===== src/rtl/txn_arbiter.sv =====
// Round-robin arbiter sharing one slave's write and read channels among NUM_MASTERS requesters.
// A slave that never raises ready is converted into a timeout error response (resp 11).
module txn_arbiter #(
  parameter int NUM_MASTERS = 4,
  parameter int ADDR_W      = 8,
  parameter int DATA_W      = 32,
  parameter int TIMEOUT     = 16
) (
  input  logic                             clk,
  input  logic                             rst,
  input  logic [NUM_MASTERS-1:0]           m_valid,
  input  logic [NUM_MASTERS-1:0]           m_write,
  input  logic [NUM_MASTERS*ADDR_W-1:0]    m_addr,
  input  logic [NUM_MASTERS*DATA_W-1:0]    m_wdata,
  output logic [NUM_MASTERS-1:0]           m_ready,
  output logic [1:0]                       m_resp,
  output logic [DATA_W-1:0]                m_rdata,
  output logic [$clog2(NUM_MASTERS)-1:0]   grant_id,
  output logic                             busy,
  output logic                             w_valid,
  output logic [ADDR_W-1:0]                w_addr,
  output logic [DATA_W-1:0]                w_data,
  input  logic                             w_ready,
  input  logic [1:0]                       w_resp,
  output logic                             r_valid,
  output logic [ADDR_W-1:0]                r_addr,
  input  logic                             r_ready,
  input  logic [1:0]                       r_resp,
  input  logic [DATA_W-1:0]                r_data
);

  localparam int IDW  = $clog2(NUM_MASTERS);
  localparam int CNTW = $clog2(TIMEOUT);

  typedef enum logic [1:0] {IDLE = 2'd0, ISSUE = 2'd1, DONE = 2'd2} state_t;

  state_t                   state_r, state_s;
  logic [IDW-1:0]           ptr_r, ptr_s, grant_r, grant_s, win_s;
  logic                     wr_r, wr_s, sel_wr_s;
  logic [ADDR_W-1:0]        addr_r, addr_s, sel_addr_s;
  logic [DATA_W-1:0]        data_r, data_s, sel_data_s;
  logic [CNTW-1:0]          cnt_r, cnt_s;
  logic                     w_valid_r, w_valid_s, r_valid_r, r_valid_s;
  logic [NUM_MASTERS-1:0]   m_ready_r, m_ready_s;
  logic [1:0]               m_resp_r, m_resp_s;
  logic [DATA_W-1:0]        m_rdata_r, m_rdata_s;
  logic                     busy_r, busy_s;
  logic                     accept_s, timeout_s;

  // First requester strictly after ptr, wrapping; the last granted master has lowest priority.
  function automatic logic [IDW-1:0] rr_pick(input logic [NUM_MASTERS-1:0] req,
                                             input logic [IDW-1:0] ptr);
    logic [IDW-1:0]         pick;
    logic                   found, hit;
    logic [NUM_MASTERS-1:0] req_rot;
    int                     idx;
    pick  = ptr;
    found = 1'b0;
    for (int k = 1; k <= NUM_MASTERS; k++) begin
      idx     = (int'(ptr) + k) % NUM_MASTERS;
      req_rot = req >> idx;
      hit     = !found && req_rot[0];
      pick    = hit ? IDW'(idx) : pick;
      found   = found | hit;
    end
    return pick;
  endfunction

  // Winner selection and handshake conditions
  always_comb begin
    win_s      = rr_pick(m_valid, ptr_r);
    sel_wr_s   = m_write[win_s];
    sel_addr_s = m_addr[win_s*ADDR_W +: ADDR_W];
    sel_data_s = m_wdata[win_s*DATA_W +: DATA_W];
    accept_s   = wr_r ? (w_valid_r && w_ready) : (r_valid_r && r_ready);
    timeout_s  = (cnt_r == CNTW'(TIMEOUT - 1));
  end

  // State register
  always_ff @(posedge clk or posedge rst) begin
    if (rst) state_r <= IDLE;
    else     state_r <= state_s;
  end

  // Next-state logic
  always_comb begin
    state_s = state_r;
    case (state_r)
      IDLE:    if (|m_valid) state_s = ISSUE; else state_s = IDLE;
      ISSUE:   if (accept_s || timeout_s) state_s = DONE; else state_s = ISSUE;
      DONE:    state_s = IDLE;
      default: state_s = IDLE;
    endcase
  end

  // Next values of the holding registers and registered outputs
  always_comb begin
    ptr_s     = ptr_r;
    grant_s   = grant_r;
    wr_s      = wr_r;
    addr_s    = addr_r;
    data_s    = data_r;
    cnt_s     = cnt_r;
    w_valid_s = w_valid_r;
    r_valid_s = r_valid_r;
    m_ready_s = '0;
    m_resp_s  = m_resp_r;
    m_rdata_s = m_rdata_r;
    busy_s    = busy_r;
    case (state_r)
      IDLE: begin
        if (|m_valid) begin
          grant_s   = win_s;
          wr_s      = sel_wr_s;
          addr_s    = sel_addr_s;
          data_s    = sel_data_s;
          cnt_s     = '0;
          w_valid_s = sel_wr_s;
          r_valid_s = ~sel_wr_s;
          busy_s    = 1'b1;
        end else begin
          busy_s    = 1'b0;
        end
      end
      ISSUE: begin
        cnt_s = cnt_r + CNTW'(1);
        // Ready is checked before timeout so a last-cycle accept still completes normally.
        if (accept_s) begin
          w_valid_s = 1'b0;
          r_valid_s = 1'b0;
          m_ready_s = NUM_MASTERS'(1) << grant_r;
          m_resp_s  = wr_r ? w_resp : r_resp;
          m_rdata_s = wr_r ? '0 : r_data;
        end else if (timeout_s) begin
          w_valid_s = 1'b0;
          r_valid_s = 1'b0;
          m_ready_s = NUM_MASTERS'(1) << grant_r;
          m_resp_s  = 2'b11;
          m_rdata_s = '0;
        end else begin
          w_valid_s = w_valid_r;
          r_valid_s = r_valid_r;
        end
      end
      DONE: begin
        ptr_s  = grant_r;
        busy_s = 1'b0;
      end
      default: begin
        w_valid_s = 1'b0;
        r_valid_s = 1'b0;
        busy_s    = 1'b0;
      end
    endcase
  end

  // Datapath and output registers
  always_ff @(posedge clk or posedge rst) begin
    if (rst) begin
      ptr_r     <= IDW'(NUM_MASTERS - 1);
      grant_r   <= '0;
      wr_r      <= 1'b0;
      addr_r    <= '0;
      data_r    <= '0;
      cnt_r     <= '0;
      w_valid_r <= 1'b0;
      r_valid_r <= 1'b0;
      m_ready_r <= '0;
      m_resp_r  <= 2'b00;
      m_rdata_r <= '0;
      busy_r    <= 1'b0;
    end else begin
      ptr_r     <= ptr_s;
      grant_r   <= grant_s;
      wr_r      <= wr_s;
      addr_r    <= addr_s;
      data_r    <= data_s;
      cnt_r     <= cnt_s;
      w_valid_r <= w_valid_s;
      r_valid_r <= r_valid_s;
      m_ready_r <= m_ready_s;
      m_resp_r  <= m_resp_s;
      m_rdata_r <= m_rdata_s;
      busy_r    <= busy_s;
    end
  end

  assign m_ready  = m_ready_r;
  assign m_resp   = m_resp_r;
  assign m_rdata  = m_rdata_r;
  assign grant_id = grant_r;
  assign busy     = busy_r;
  assign w_valid  = w_valid_r;
  assign w_addr   = addr_r;
  assign w_data   = data_r;
  assign r_valid  = r_valid_r;
  assign r_addr   = addr_r;

endmodule

===== config.mk =====
export PLATFORM = asap7
export DESIGN_NAME = txn_arbiter
export DESIGN_NICKNAME = d
export VERILOG_FILES = /design/src/rtl/txn_arbiter.sv
export SDC_FILE = /design/constraint.sdc
export NUM_CORES = 1
export LEC_CHECK = 0
export CORE_ASPECT_RATIO = 0.8
export CORE_MARGIN = 1
export CORE_UTILIZATION = 55
export CORNER = TC
export CTS_CLUSTER_SIZE = 14
export DETAILED_ROUTE_END_ITERATION = 6
export DONT_BUFFER_PORTS = 1
export PLACE_DENSITY = 0.73
export SYNTH_ARGS = -nofsm -noshare
export SYNTH_HDL_FRONTEND = slang
export SYNTH_SLANG_ARGS = --single-unit

===== constraint.sdc =====
# times in ps, capacitances in fF
create_clock -name clk -period 900 [get_ports clk]
set_clock_uncertainty 5 [all_clocks]
set_input_delay 90 -clock clk [delete_from_list [all_inputs] [get_ports clk]]
set_output_delay 90 -clock clk [all_outputs]
set_load 1 [all_outputs]

Word-level counts from Yosys, hierarchy flattened
Cells that the tools add are included.
Word-level totals
  register bits after elaboration: 92
  input port bits: 208
  word-level logic and storage cells: 89
Operators by class
  order comparisons: 1
  mux-type cells: 29
  reduce and logical (&&, ||, !) cells: 21
  bitwise operators: 8
  shifts and indexed selects: 7
  equality and inequality tests: 5
  add/subtract/negate cells: 5
Operators with widths (number)
  128-bit by 8-bit variable part select with 32-bit output: 1
  4-bit by 32-bit right shift with 1-bit output: 4
  32-bit 2-to-1 mux: 3
  32-bit by 6-bit variable part select with 8-bit output: 1
  2-bit 2-to-1 mux: 8
  4-bit 2-to-1 mux: 4
  1-bit 2-to-1 mux: 8
  4-bit one-hot mux with 2 select lines: 1
  2-bit OR reduction: 4
  1-bit one-hot mux with 3 select lines: 2
  2-bit AND reduction: 3
  1-bit logical AND: 5
  2-bit by 1-bit adder with 2-bit output, second input constant: 2
  2-bit adder, second input constant: 2
  4-bit by 1-bit adder with 4-bit output, second input constant: 1
  1-bit AND, first input constant: 4
  4-bit == test, second input constant: 1
  2-bit one-hot mux with 2 select lines: 1
  2-bit nonzero test: 2
  4-bit OR reduction: 1
  1-bit by 2-bit left shift with 4-bit output, first input constant: 1
  1-bit logical NOT: 3
  2-bit by 3-bit less-than comparator with 1-bit output, second input constant: 1
  3-bit inequality test, second input constant: 1
  other kinds (10): 12

Depth between registers and ports, before layout
Gate-level depths: netlist of run 1.
  word-level depth: 18
  mapped depth: 8

Worst setup path after synthesis of run 1
Ideal clock, no wire load.
  path type: in2reg
  from: input port m_valid[0]
  to: register addr_r[1] (netlist: r_addr[1])
  setup slack: 584.5 ps
  data required time: 871.6 ps
  stages on the path: 7
  arrival: 287.1 ps
  cell sequence: OR2x2 OR3x2 NAND3x2 NOR2x2 BUFx3 AO32x1 AOI21x1
On the way
  cells in the longest elaborated chain, start to end: 11
  elaborated cells on any way between the ends: 19
  classes of those cells: shift: 5; mux: 4; bitwise: 2; reduce/logical: 8
RTL lines
  start: declaration: RTL line 11  | input logic [NUM_MASTERS-1:0] m_valid,
  4-bit by 32-bit right shift with 1-bit output: RTL line 61  | req_rot = req >> idx;
  1-bit logical NOT: RTL line 62  | hit = !found && req_rot[0];
  1-bit logical AND: RTL line 62
  1-bit OR: RTL line 64  | found = found | hit;
  1-bit logical NOT: RTL line 62
  1-bit logical AND: RTL line 62
  1-bit OR: RTL line 64
  1-bit logical NOT: RTL line 62
  1-bit logical AND: RTL line 62
  2-bit 2-to-1 mux: RTL line 63  | pick = hit ? IDW'(idx) : pick;
  32-bit by 6-bit variable part select with 8-bit output: RTL line 73  | sel_addr_s = m_addr[win_s*ADDR_W +: ADDR_W];
  end signal: assignment: RTL line 176  | addr_r <= addr_s;
  end: declaration: RTL line 40  | logic [ADDR_W-1:0] addr_r, addr_s, sel_addr_s;
Several ways; a longest one is shown, not always the timed one.
A chain may end at the register's enable or synchronous reset.

Final worst setup path of run 1
  from: register ptr_r[0]
  to: register addr_r[4] (netlist: r_addr[4])
On the way
  cells in the longest elaborated chain, start to end: 14
  elaborated cells on any way between the ends: 29
  classes of those cells: add/sub: 4; shift: 5; mux: 4; bitwise: 6; reduce/logical: 10
RTL lines
  start: declaration: RTL line 38  | logic [IDW-1:0] ptr_r, ptr_s, grant_r, grant_s, win_s;
  start signal: assignment: RTL line 160  | ptr_r <= IDW'(NUM_MASTERS - 1);
  start signal: assignment: RTL line 173  | ptr_r <= ptr_s;
  2-bit by 1-bit adder with 2-bit output: RTL line 60  | idx = (int'(ptr) + k) % NUM_MASTERS;
  2-bit OR reduction (no line)
  1-bit AND (no line)
  4-bit by 32-bit right shift with 1-bit output: RTL line 61
  1-bit logical NOT: RTL line 62
  1-bit logical AND: RTL line 62
  1-bit OR: RTL line 64
  1-bit logical NOT: RTL line 62
  1-bit logical AND: RTL line 62
  1-bit OR: RTL line 64
  1-bit logical NOT: RTL line 62
  1-bit logical AND: RTL line 62
  2-bit 2-to-1 mux *: RTL line 63
  32-bit by 6-bit variable part select with 8-bit output *: RTL line 73
Mark *: on every way between the ends. The rest lies on a longest branch, timed or not.

==> impl_summary.txt, run 1 <==
----------------------------------------------------
[Power]
  Overall power ... 0.614 mW
  Peak supply drop ... 0.00177 V
  Lkg Pwr ... 53.8 nW
  Power density over the cells ... around 7300 nW/um^2

[Synth]
  Synth Instances ... 615
  Syn Std Cell Area ... 80.6 sq um
  Cell variety after synth ... 29
  Mapped Avg Cell Area ... 0.131 sq um
  Warnings from Yosys ... 1
  Sequential area share after synthesis ... 43.3%
  Total of flip-flops plus latches after synthesis ... 92

[Placed design]
  Count of input and output buffers ... 0
  Placed insts ... 735
  Post-placement setup slack ... 445 ps
  HPWL reported at the end of detailed placement ... 1.39 mm
  Routability-driven placement congestion ratio ... about 0.56

[Detailed routing]
  Vias after detailed routing ... about 5700
  First DRT Iteration DRCs ... around 180
  DRC ... 0
  Number of vias per cell ... 7.65
  Routed wire per std cell ... 2.46 um
  Number of antenna-violating nets in the routed design ... 0
  Detailed Route WL ... ~1.9 mm
  DRT Pass-1 Iters ... 4

[Job]
  Max-Cap Viols ... 0

[Final layout]
  Area growth from synthesis to layout ... 5.21%
  Fill cells ... 770
  Share of post-route cells with drive strength above 1 ... about a quarter
  Count of antenna diodes in the layout ... 0
  Number of non-filler instances in the completed layout ... 751
  Net total in the final layout ... 876

[Timing]
  Number of hold violations in the final report ... 0
  Relative max-transition margin ... 42.1%
  Max-slew violations ... 0
  RSZ-0062 raised after global routing ... false
  Post-route setup TNS ... 0 ps
  Post-route minimum period ... 451 ps
  Setup ws final ... 449 ps
  Final setup violation count ... 0
  Share of the clock period used by the worst path ... approximately 50%
  Actual slew at the worst max-slew pin ... 185 ps
  Maximum clock frequency ... about 2200 MHz

[Worst setup path]
  Launching element type of the critical path ... flop
  Worst-path fanout max ... 55
  Data required time at the worst endpoint ... 943 ps
  Type of the setup path with the least slack ... reg -> reg
  Endpoint class of the critical path ... flop
  Arrival time at the worst endpoint ... 494 ps

[Clocking]
  CTS hold repair buffers ... 0
  Clock buffers created by TritonCTS ... 9
  Number of H-tree levels ... 3
  Clock tree from TritonCTS ... built
  CTS Root Buffer Type ... BUFx4
  Number of buffers between clock root and the deepest sink ... 2
  Clock sink count ... ~90
  Number of gates given a new drive strength after cts ... 0
  Clk pin slew, worst setup/hold paths ... about 29 ps
  Worst skew pair latency ... 66 ps
  Post-CTS setup buffer count ... 0

[GRT]
  Vias in the first global route ... 5360
  Global route overflow ... 0
  Global-route wire length before repair ... 2.78 mm
  Global-route usage over all layers ... 10.9%
  Maximum number of pins on one net before global-route repair ... 59

[Floorplan]
  Area of the core ... around 140 sq um
  Die height ... 12.8 um
  Placement row count ... 39
  Width of the die ... 15.5 um
  Total die area ... 199 sq um
  Number of I/O pins ... between 200 and 300
  Initial cell density of the core ... 56.7%

[Hold path]
  Type of the most critical hold path ... in -> async

[Run status]
  Status ... finished, final reports clean

----------------------------------------------------
## worst max-delay path: stages, from the launching register on
cell	delay [ps]
DFFASRHQNx1	80
NAND2x1	18
OA211x2	41
OAI21x1	79
BUFx3	91
AND2x2	44
OA21x2	21
AO221x1	20
## path summary, 6_finish.rpt
check	start	end	slack (ps)	cells past startpoint
max	ptr_r[0]	r_addr[4]	449	7
min	rst	m_rdata[31]	15	1
max reg2reg	ptr_r[0]	r_addr[4]	449	7
min reg2reg	m_resp[1]	m_resp[1]	51	1
max in group asynchronous	rst	ptr_r[0]	685	2
min in group clk	m_wdata[46]	w_data[14]	19	2
## synthesized netlist by cell type
cell type	number	area, sq um
AND2x2	102	8.92
AND2x4	1	0.146
AND3x1	38	3.32
AND3x2	1	0.102
AO211x2	1	0.233
AO21x1	74	6.47
AO221x1	30	4.37
AO32x1	10	1.17
AOI211x1	1	0.175
AOI21x1	24	2.80
AOI22x1	2	0.292
BUFx2	36	2.62
BUFx3	11	0.962
BUFx6f	5	0.729
DFFASRHQNx1	92	34.9
INVx1	93	4.07
INVx2	1	0.0583
NAND2x1	26	2.27
NAND3x2	1	0.292
NOR2x1	9	0.787
NOR2x2	1	0.146
OA211x2	3	0.350
OA21x2	39	3.98
OAI21x1	5	0.583
OAI22x1	1	0.146
OR2x2	2	0.175
OR3x1	4	0.350
OR3x2	1	0.102
TIEHIx1	1	0.0437
## layout by cell type (no fill, tap or decap)
| master | n |
|---|---|
| NAND3x2 | 1 |
| AO21x1 | 74 |
| DFFASRHQNx1 | 92 |
| AOI22x1 | 2 |
| AND2x4 | 1 |
| AO32x1 | 10 |
| CKINVDCx5p33 | 2 |
| OR3x1 | 4 |
| AOI21x1 | 24 |
| AND2x2 | 102 |
| INVx4 | 1 |
| TIEHIx1 | 92 |
| OR3x2 | 1 |
| BUFx4 | 9 |
| AO221x1 | 30 |
| INVx3 | 3 |
| OAI21x1 | 5 |
| BUFx2 | 1 |
| INVx2 | 1 |
| NAND2x1 | 26 |
| INVx5 | 1 |
| AND3x2 | 1 |
| NOR2x1 | 9 |
| AOI211x1 | 1 |
| OAI22x1 | 1 |
| OA211x2 | 3 |
| AND3x1 | 38 |
| INVx1 | 92 |
| OR2x2 | 2 |
| AO211x2 | 1 |
| OA21x2 | 39 |
| NOR2x2 | 1 |
| BUFx3 | 3 |
## state kept, by name (all words and copies together) (netlist names)
signal,cells
busy,1
w_data,32
r_valid,1
m_resp,2
m_ready,4
grant_id,2
m_rdata,32
ptr_r,2
cnt_r,4
r_addr,8
wr_r,1
w_valid,1
state_r,2
## power by group
| group | internal (mW) | switching, mW | leakage, nW | total (mW) |
|---|---|---|---|---|
| Combinational | 0.144 | 0.188 | 36.6 | 0.332 |
| Clock | 0.0230 | 0.0432 | 1.81 | 0.0662 |
| Sequential | 0.188 | 0.0280 | 15.4 | 0.216 |
| Total | 0.356 | 0.259 | 53.8 | 0.614 |
## routing by layer
layer  GRT usage, %  wire length, um
M2             24.3              628
M6                0                0
M5             6.07              181
M3             18.3              745
M7                0                0
M4             6.11              295
## metrics by stage
stage / utilization [%] / hold slack [ps] / area [sq um]
finish: 59.6 / 14.9 / 84.8
floorplan: - / 50.2 / 84.5
global placement: 58.2 / 52.7 / 82.8
CTS: 59.6 / 14.2 / 84.8
detailed placement: 58.2 / 53.0 / 82.8
global route: 59.6 / 11.9 / 84.8
## cells by family after synthesis
logic type      count (synthesis)  share of synthesized area [%]
flops                          92                           43.3
buf+inv                       146                           10.5
simple gates                  186                           20.6
other cells                     1                         0.0543
compound gates                190                           25.5
## area by class of cell
class / instances / area, sq um / area share [%]
flip-flops and latches: 92 / 34.9 / 41.1
repair buffers: 3 / 0.262 / 0.310
tie cells: 92 / 4.02 / 4.75
clock inverters: 6 / 0.977 / 1.15
multi-input cells: 376 / 37.2 / 43.9
clock buffers: 10 / 0.991 / 1.17
inverters: 94 / 4.16 / 4.90
well taps: 78 / 2.27 / 2.68
Power figures use the tool's default switching activity.
==> run 2: changes to the inputs <==
ABC_AREA = 1   (was not set)
clock period = 445 ps   (was 900 ps; I/O delays follow)
==> run 2 against run 1 <==
Net effect: via count is 31% higher; sequential share of layout area is 9.5 points lower; clock-buffer cell count is 1 lower; hold slack worse by 15 ps; critical path type unchanged; the flow now finishes with violations (hold timing); critical endpoint is now w_data[3].
==> impl_summary.txt, run 2 <==
----------------------------------------------------
[Placed design]
  Count of input and output buffers ... 0
  HPWL reported at the end of detailed placement ... 1.62 mm
  Placed insts ... 888
  Cell Area, Placed ... about 95 sq um
  Routability-driven placement congestion ratio ... 0.602

[Final layout]
  Number of non-filler instances in the completed layout ... 1087
  Commonest cells after routing, fill and taps aside ... BUFx2, NOR2x1, INVx1
  Util after Layout ... 67.2%
  Net total in the final layout ... 1206
  Final non-filler cell area ... 110 sq um
  Area growth from synthesis to layout ... 18.5%
  Share of post-route cells with drive strength above 1 ... 30.9%
  Count of antenna diodes in the layout ... 0
  Leading cell type in the layout, fill and taps excluded ... BUFx2

[Floorplan]
  Total die area ... approximately 230 sq um
  Die height ... 13.6 um
  Initial cell density of the core ... 56.7%
  Width of the die ... 16.5 um
  Placement row count ... 42
  Number of I/O pins ... 299
  Area of the core ... 164 sq um

[Power]
  Power density over the cells ... 14600 nW/um^2
  Net switching fraction of the power ... 47.2%
  Lkg Pwr ... 76.9 nW
  Comb pwr share ... 63.5%
  Share of total power in the clock network ... roughly 9.2%
  Peak supply drop ... 0.00518 V
  Internal power ... 0.849 mW
  Power spent charging and discharging nets ... 0.759 mW
  Fraction of power consumed by sequential logic ... 27.3%

[GRT]
  Global route overflow ... 0
  Vias in the first global route ... approximately 7500
  Global-route usage over all layers ... approximately an eighth
  Maximum number of pins on one net before global-route repair ... 76
  Global-route wire length before repair ... 3.58 mm

[Clocking]
  Worst skew pair latency ... 69 ps
  Number of H-tree levels ... 3
  Number of buffers between clock root and the deepest sink ... 2
  CTS Root Buffer Type ... BUFx4
  Clk pin slew, worst setup/hold paths ... 31 ps
  Number of gates given a new drive strength after cts ... 0
  Clock buffers created by TritonCTS ... 9
  Clock sink count ... 92
  Clock tree from TritonCTS ... built

[Detailed routing]
  Routed wire per std cell ... 2.13 um
  Vias after detailed routing ... 7500
  Number of antenna-violating nets in the routed design ... 0
  Detailed Route WL ... around 2.3 mm
  First DRT Iteration DRCs ... 110
  Number of vias per cell ... 6.90
  DRC ... 0
  DRT Pass-1 Iters ... 4

[Timing]
  Number of hold violations in the final report ... 2
  Post-route setup TNS ... 0 ps
  Hold Slack ... -0.363 ps
  Max-slew violations ... 0
  Share of the clock period used by the worst path ... between 90 and 100%
  Final setup violation count ... 0
  Relative max-transition margin ... 20.3%
  Maximum clock frequency ... 2270 MHz
  RSZ-0062 raised after global routing ... false
  Actual slew at the worst max-slew pin ... 255 ps
  Post-route minimum period ... 440 ps

[Run status]
  Failing checks ... hold timing
  Status ... complete, but fails checks

[Worst setup path]
  Type of the setup path with the least slack ... reg -> reg
  Launching element type of the critical path ... flop
  Worst-path fanout max ... 75
  Arrival time at the worst endpoint ... 486 ps
  Cell-by-cell listing of the critical path ... NAND2x2 > INVx2 > NOR2x1 > OAI21x1 > NAND2x2 > BUFx6f > NOR2x1 > OR3x1 > BUFx2 > NAND2x1 > BUFx2
  Critical path's largest stage delay ... 98 ps
  Endpoint class of the critical path ... flop
  Cell with the largest stage delay on the worst path ... DFFASRHQNx1
  Data required time at the worst endpoint ... 491 ps

[Job]
  Max-Cap Viols ... 0

[Synth]
  Leading post-synthesis cells by instance count ... NOR2x1, INVx1, DFFASRHQNx1
  Share of Yosys cell area claimed by the top area cell type ... between 30% and 40%
  Sequential area share after synthesis ... a little under two fifths
  Total of flip-flops plus latches after synthesis ... a little over 90
  Synth Instances ... 758
  Cell type with the highest aggregate area in the netlist ... DFFASRHQNx1
  Primary flip-flop cell chosen by synthesis mapping ... DFFASRHQNx1
  Biggest area contributors in the synthesized netlist ... DFFASRHQNx1, NOR2x1, AOI21x1, AO21x1, INVx1
  Cell variety after synth ... 27
  Syn Std Cell Area ... between 90 and 100 sq um
  Fraction of synthesis flops using an asynchronous set or reset pin ... 100%
  Most repeated cell in the gate-level netlist after synthesis ... NOR2x1
  Mapped Avg Cell Area ... 0.123 sq um
  Warnings from Yosys ... 1

[Hold path]
  Type of the most critical hold path ... in -> async

----------------------------------------------------
run 2: cell types whose count changed in the layout (fill, tap and decap cells not counted), moves of 6 or more:
cell	before	now
BUFx2	1	183
NOR2x1	9	146
AND2x2	102	38
AOI21x1	24	69
OR3x1	4	48
AND3x1	38	7
AO221x1	30	0
INVx1	92	111
OAI21x1	5	19
NAND2x1	26	38
AO21x1	74	65
AO32x1	10	1
INVx2	1	7
OA21x2	39	45
run 2: stage by stage:
stage          total power, mW  setup slack (ps)
5_1_grt                   1.67              10.1
2_1_floorplan             1.29              42.7
6_report                  1.61              4.54
3_3_place_gp              1.28              91.9
3_5_place_dp              1.30              79.1
4_1_cts                   1.60              41.4
run 2: final cells by class:
class,instances,area [sq um]
clock buffers,9,0.919
clock inverters,7,1.21
fillers,896,53.9
inverters,119,5.34
multi-input cells,489,46.8
flip-flops and latches,92,34.9
well taps,84,2.45
tie cells,92,4.02
repair buffers,195,14.6
run 2: power groups by stage:
stage	Clock [mW]	Sequential, mW	Combinational (mW)
after floorplan	0	0.429	0.861
after CTS	0.149	0.438	1.01
after global routing	0.156	0.444	1.07
after global placement	0	0.443	0.839
after detailed placement	0	0.445	0.850
final	0.148	0.439	1.02
run 2: metal layers:
layer	vias up	global-route usage [%]	part of all wire, %	wire [um]
M7	-	0	0	0
M6	0	0	0	0
M5	0	5.86	8.8	205
M4	209	7.10	15	352
M3	684	24.3	46	1070
M2	3852	23.6	30	688
M1	2755	-	-	-
run 2: kinds of logic (layout without fill, tap and decap cells):
logic type / Yosys count / count (layout) / share of synthesized area [%]
buf+inv: 176 / 330 / 12.2
flops: 92 / 92 / 37.5
other cells: 1 / 92 / 0.0470
simple gates: 287 / 287 / 27.6
compound gates: 202 / 202 / 22.7
run 2: what timing repair did:
| item | CTS | global route |
|---|---|---|
| setup buffers | 0 | 0 |
| hold endpoints to repair | 77 | 2 |
| hold buffers | 181 | 2 |
run 2: final timing paths:
check | start | to | slack (ps) | cells past startpoint
setup reg to reg | ptr_r[1] | w_data[3] | 5 | 11
hold / removal | rst | m_rdata[17] | -0.4 | 1
max in group asynchronous | rst | m_rdata[31] | 305 | 2
min in group clk | m_write[1] | w_valid | 2 | 4
setup / recovery | ptr_r[1] | w_data[3] | 5 | 11
hold reg to reg | cnt_r[2] | cnt_r[2] | 49 | 1
run 2: critical path: cells and delay by family, from the launching register on:
family | cells | cell delay, ps
DFF | 1 | 98
buffers and inverters | 4 | 85
and+or+nand+nor | 6 | 141
AOI/OAI and AO/OA | 1 | 18
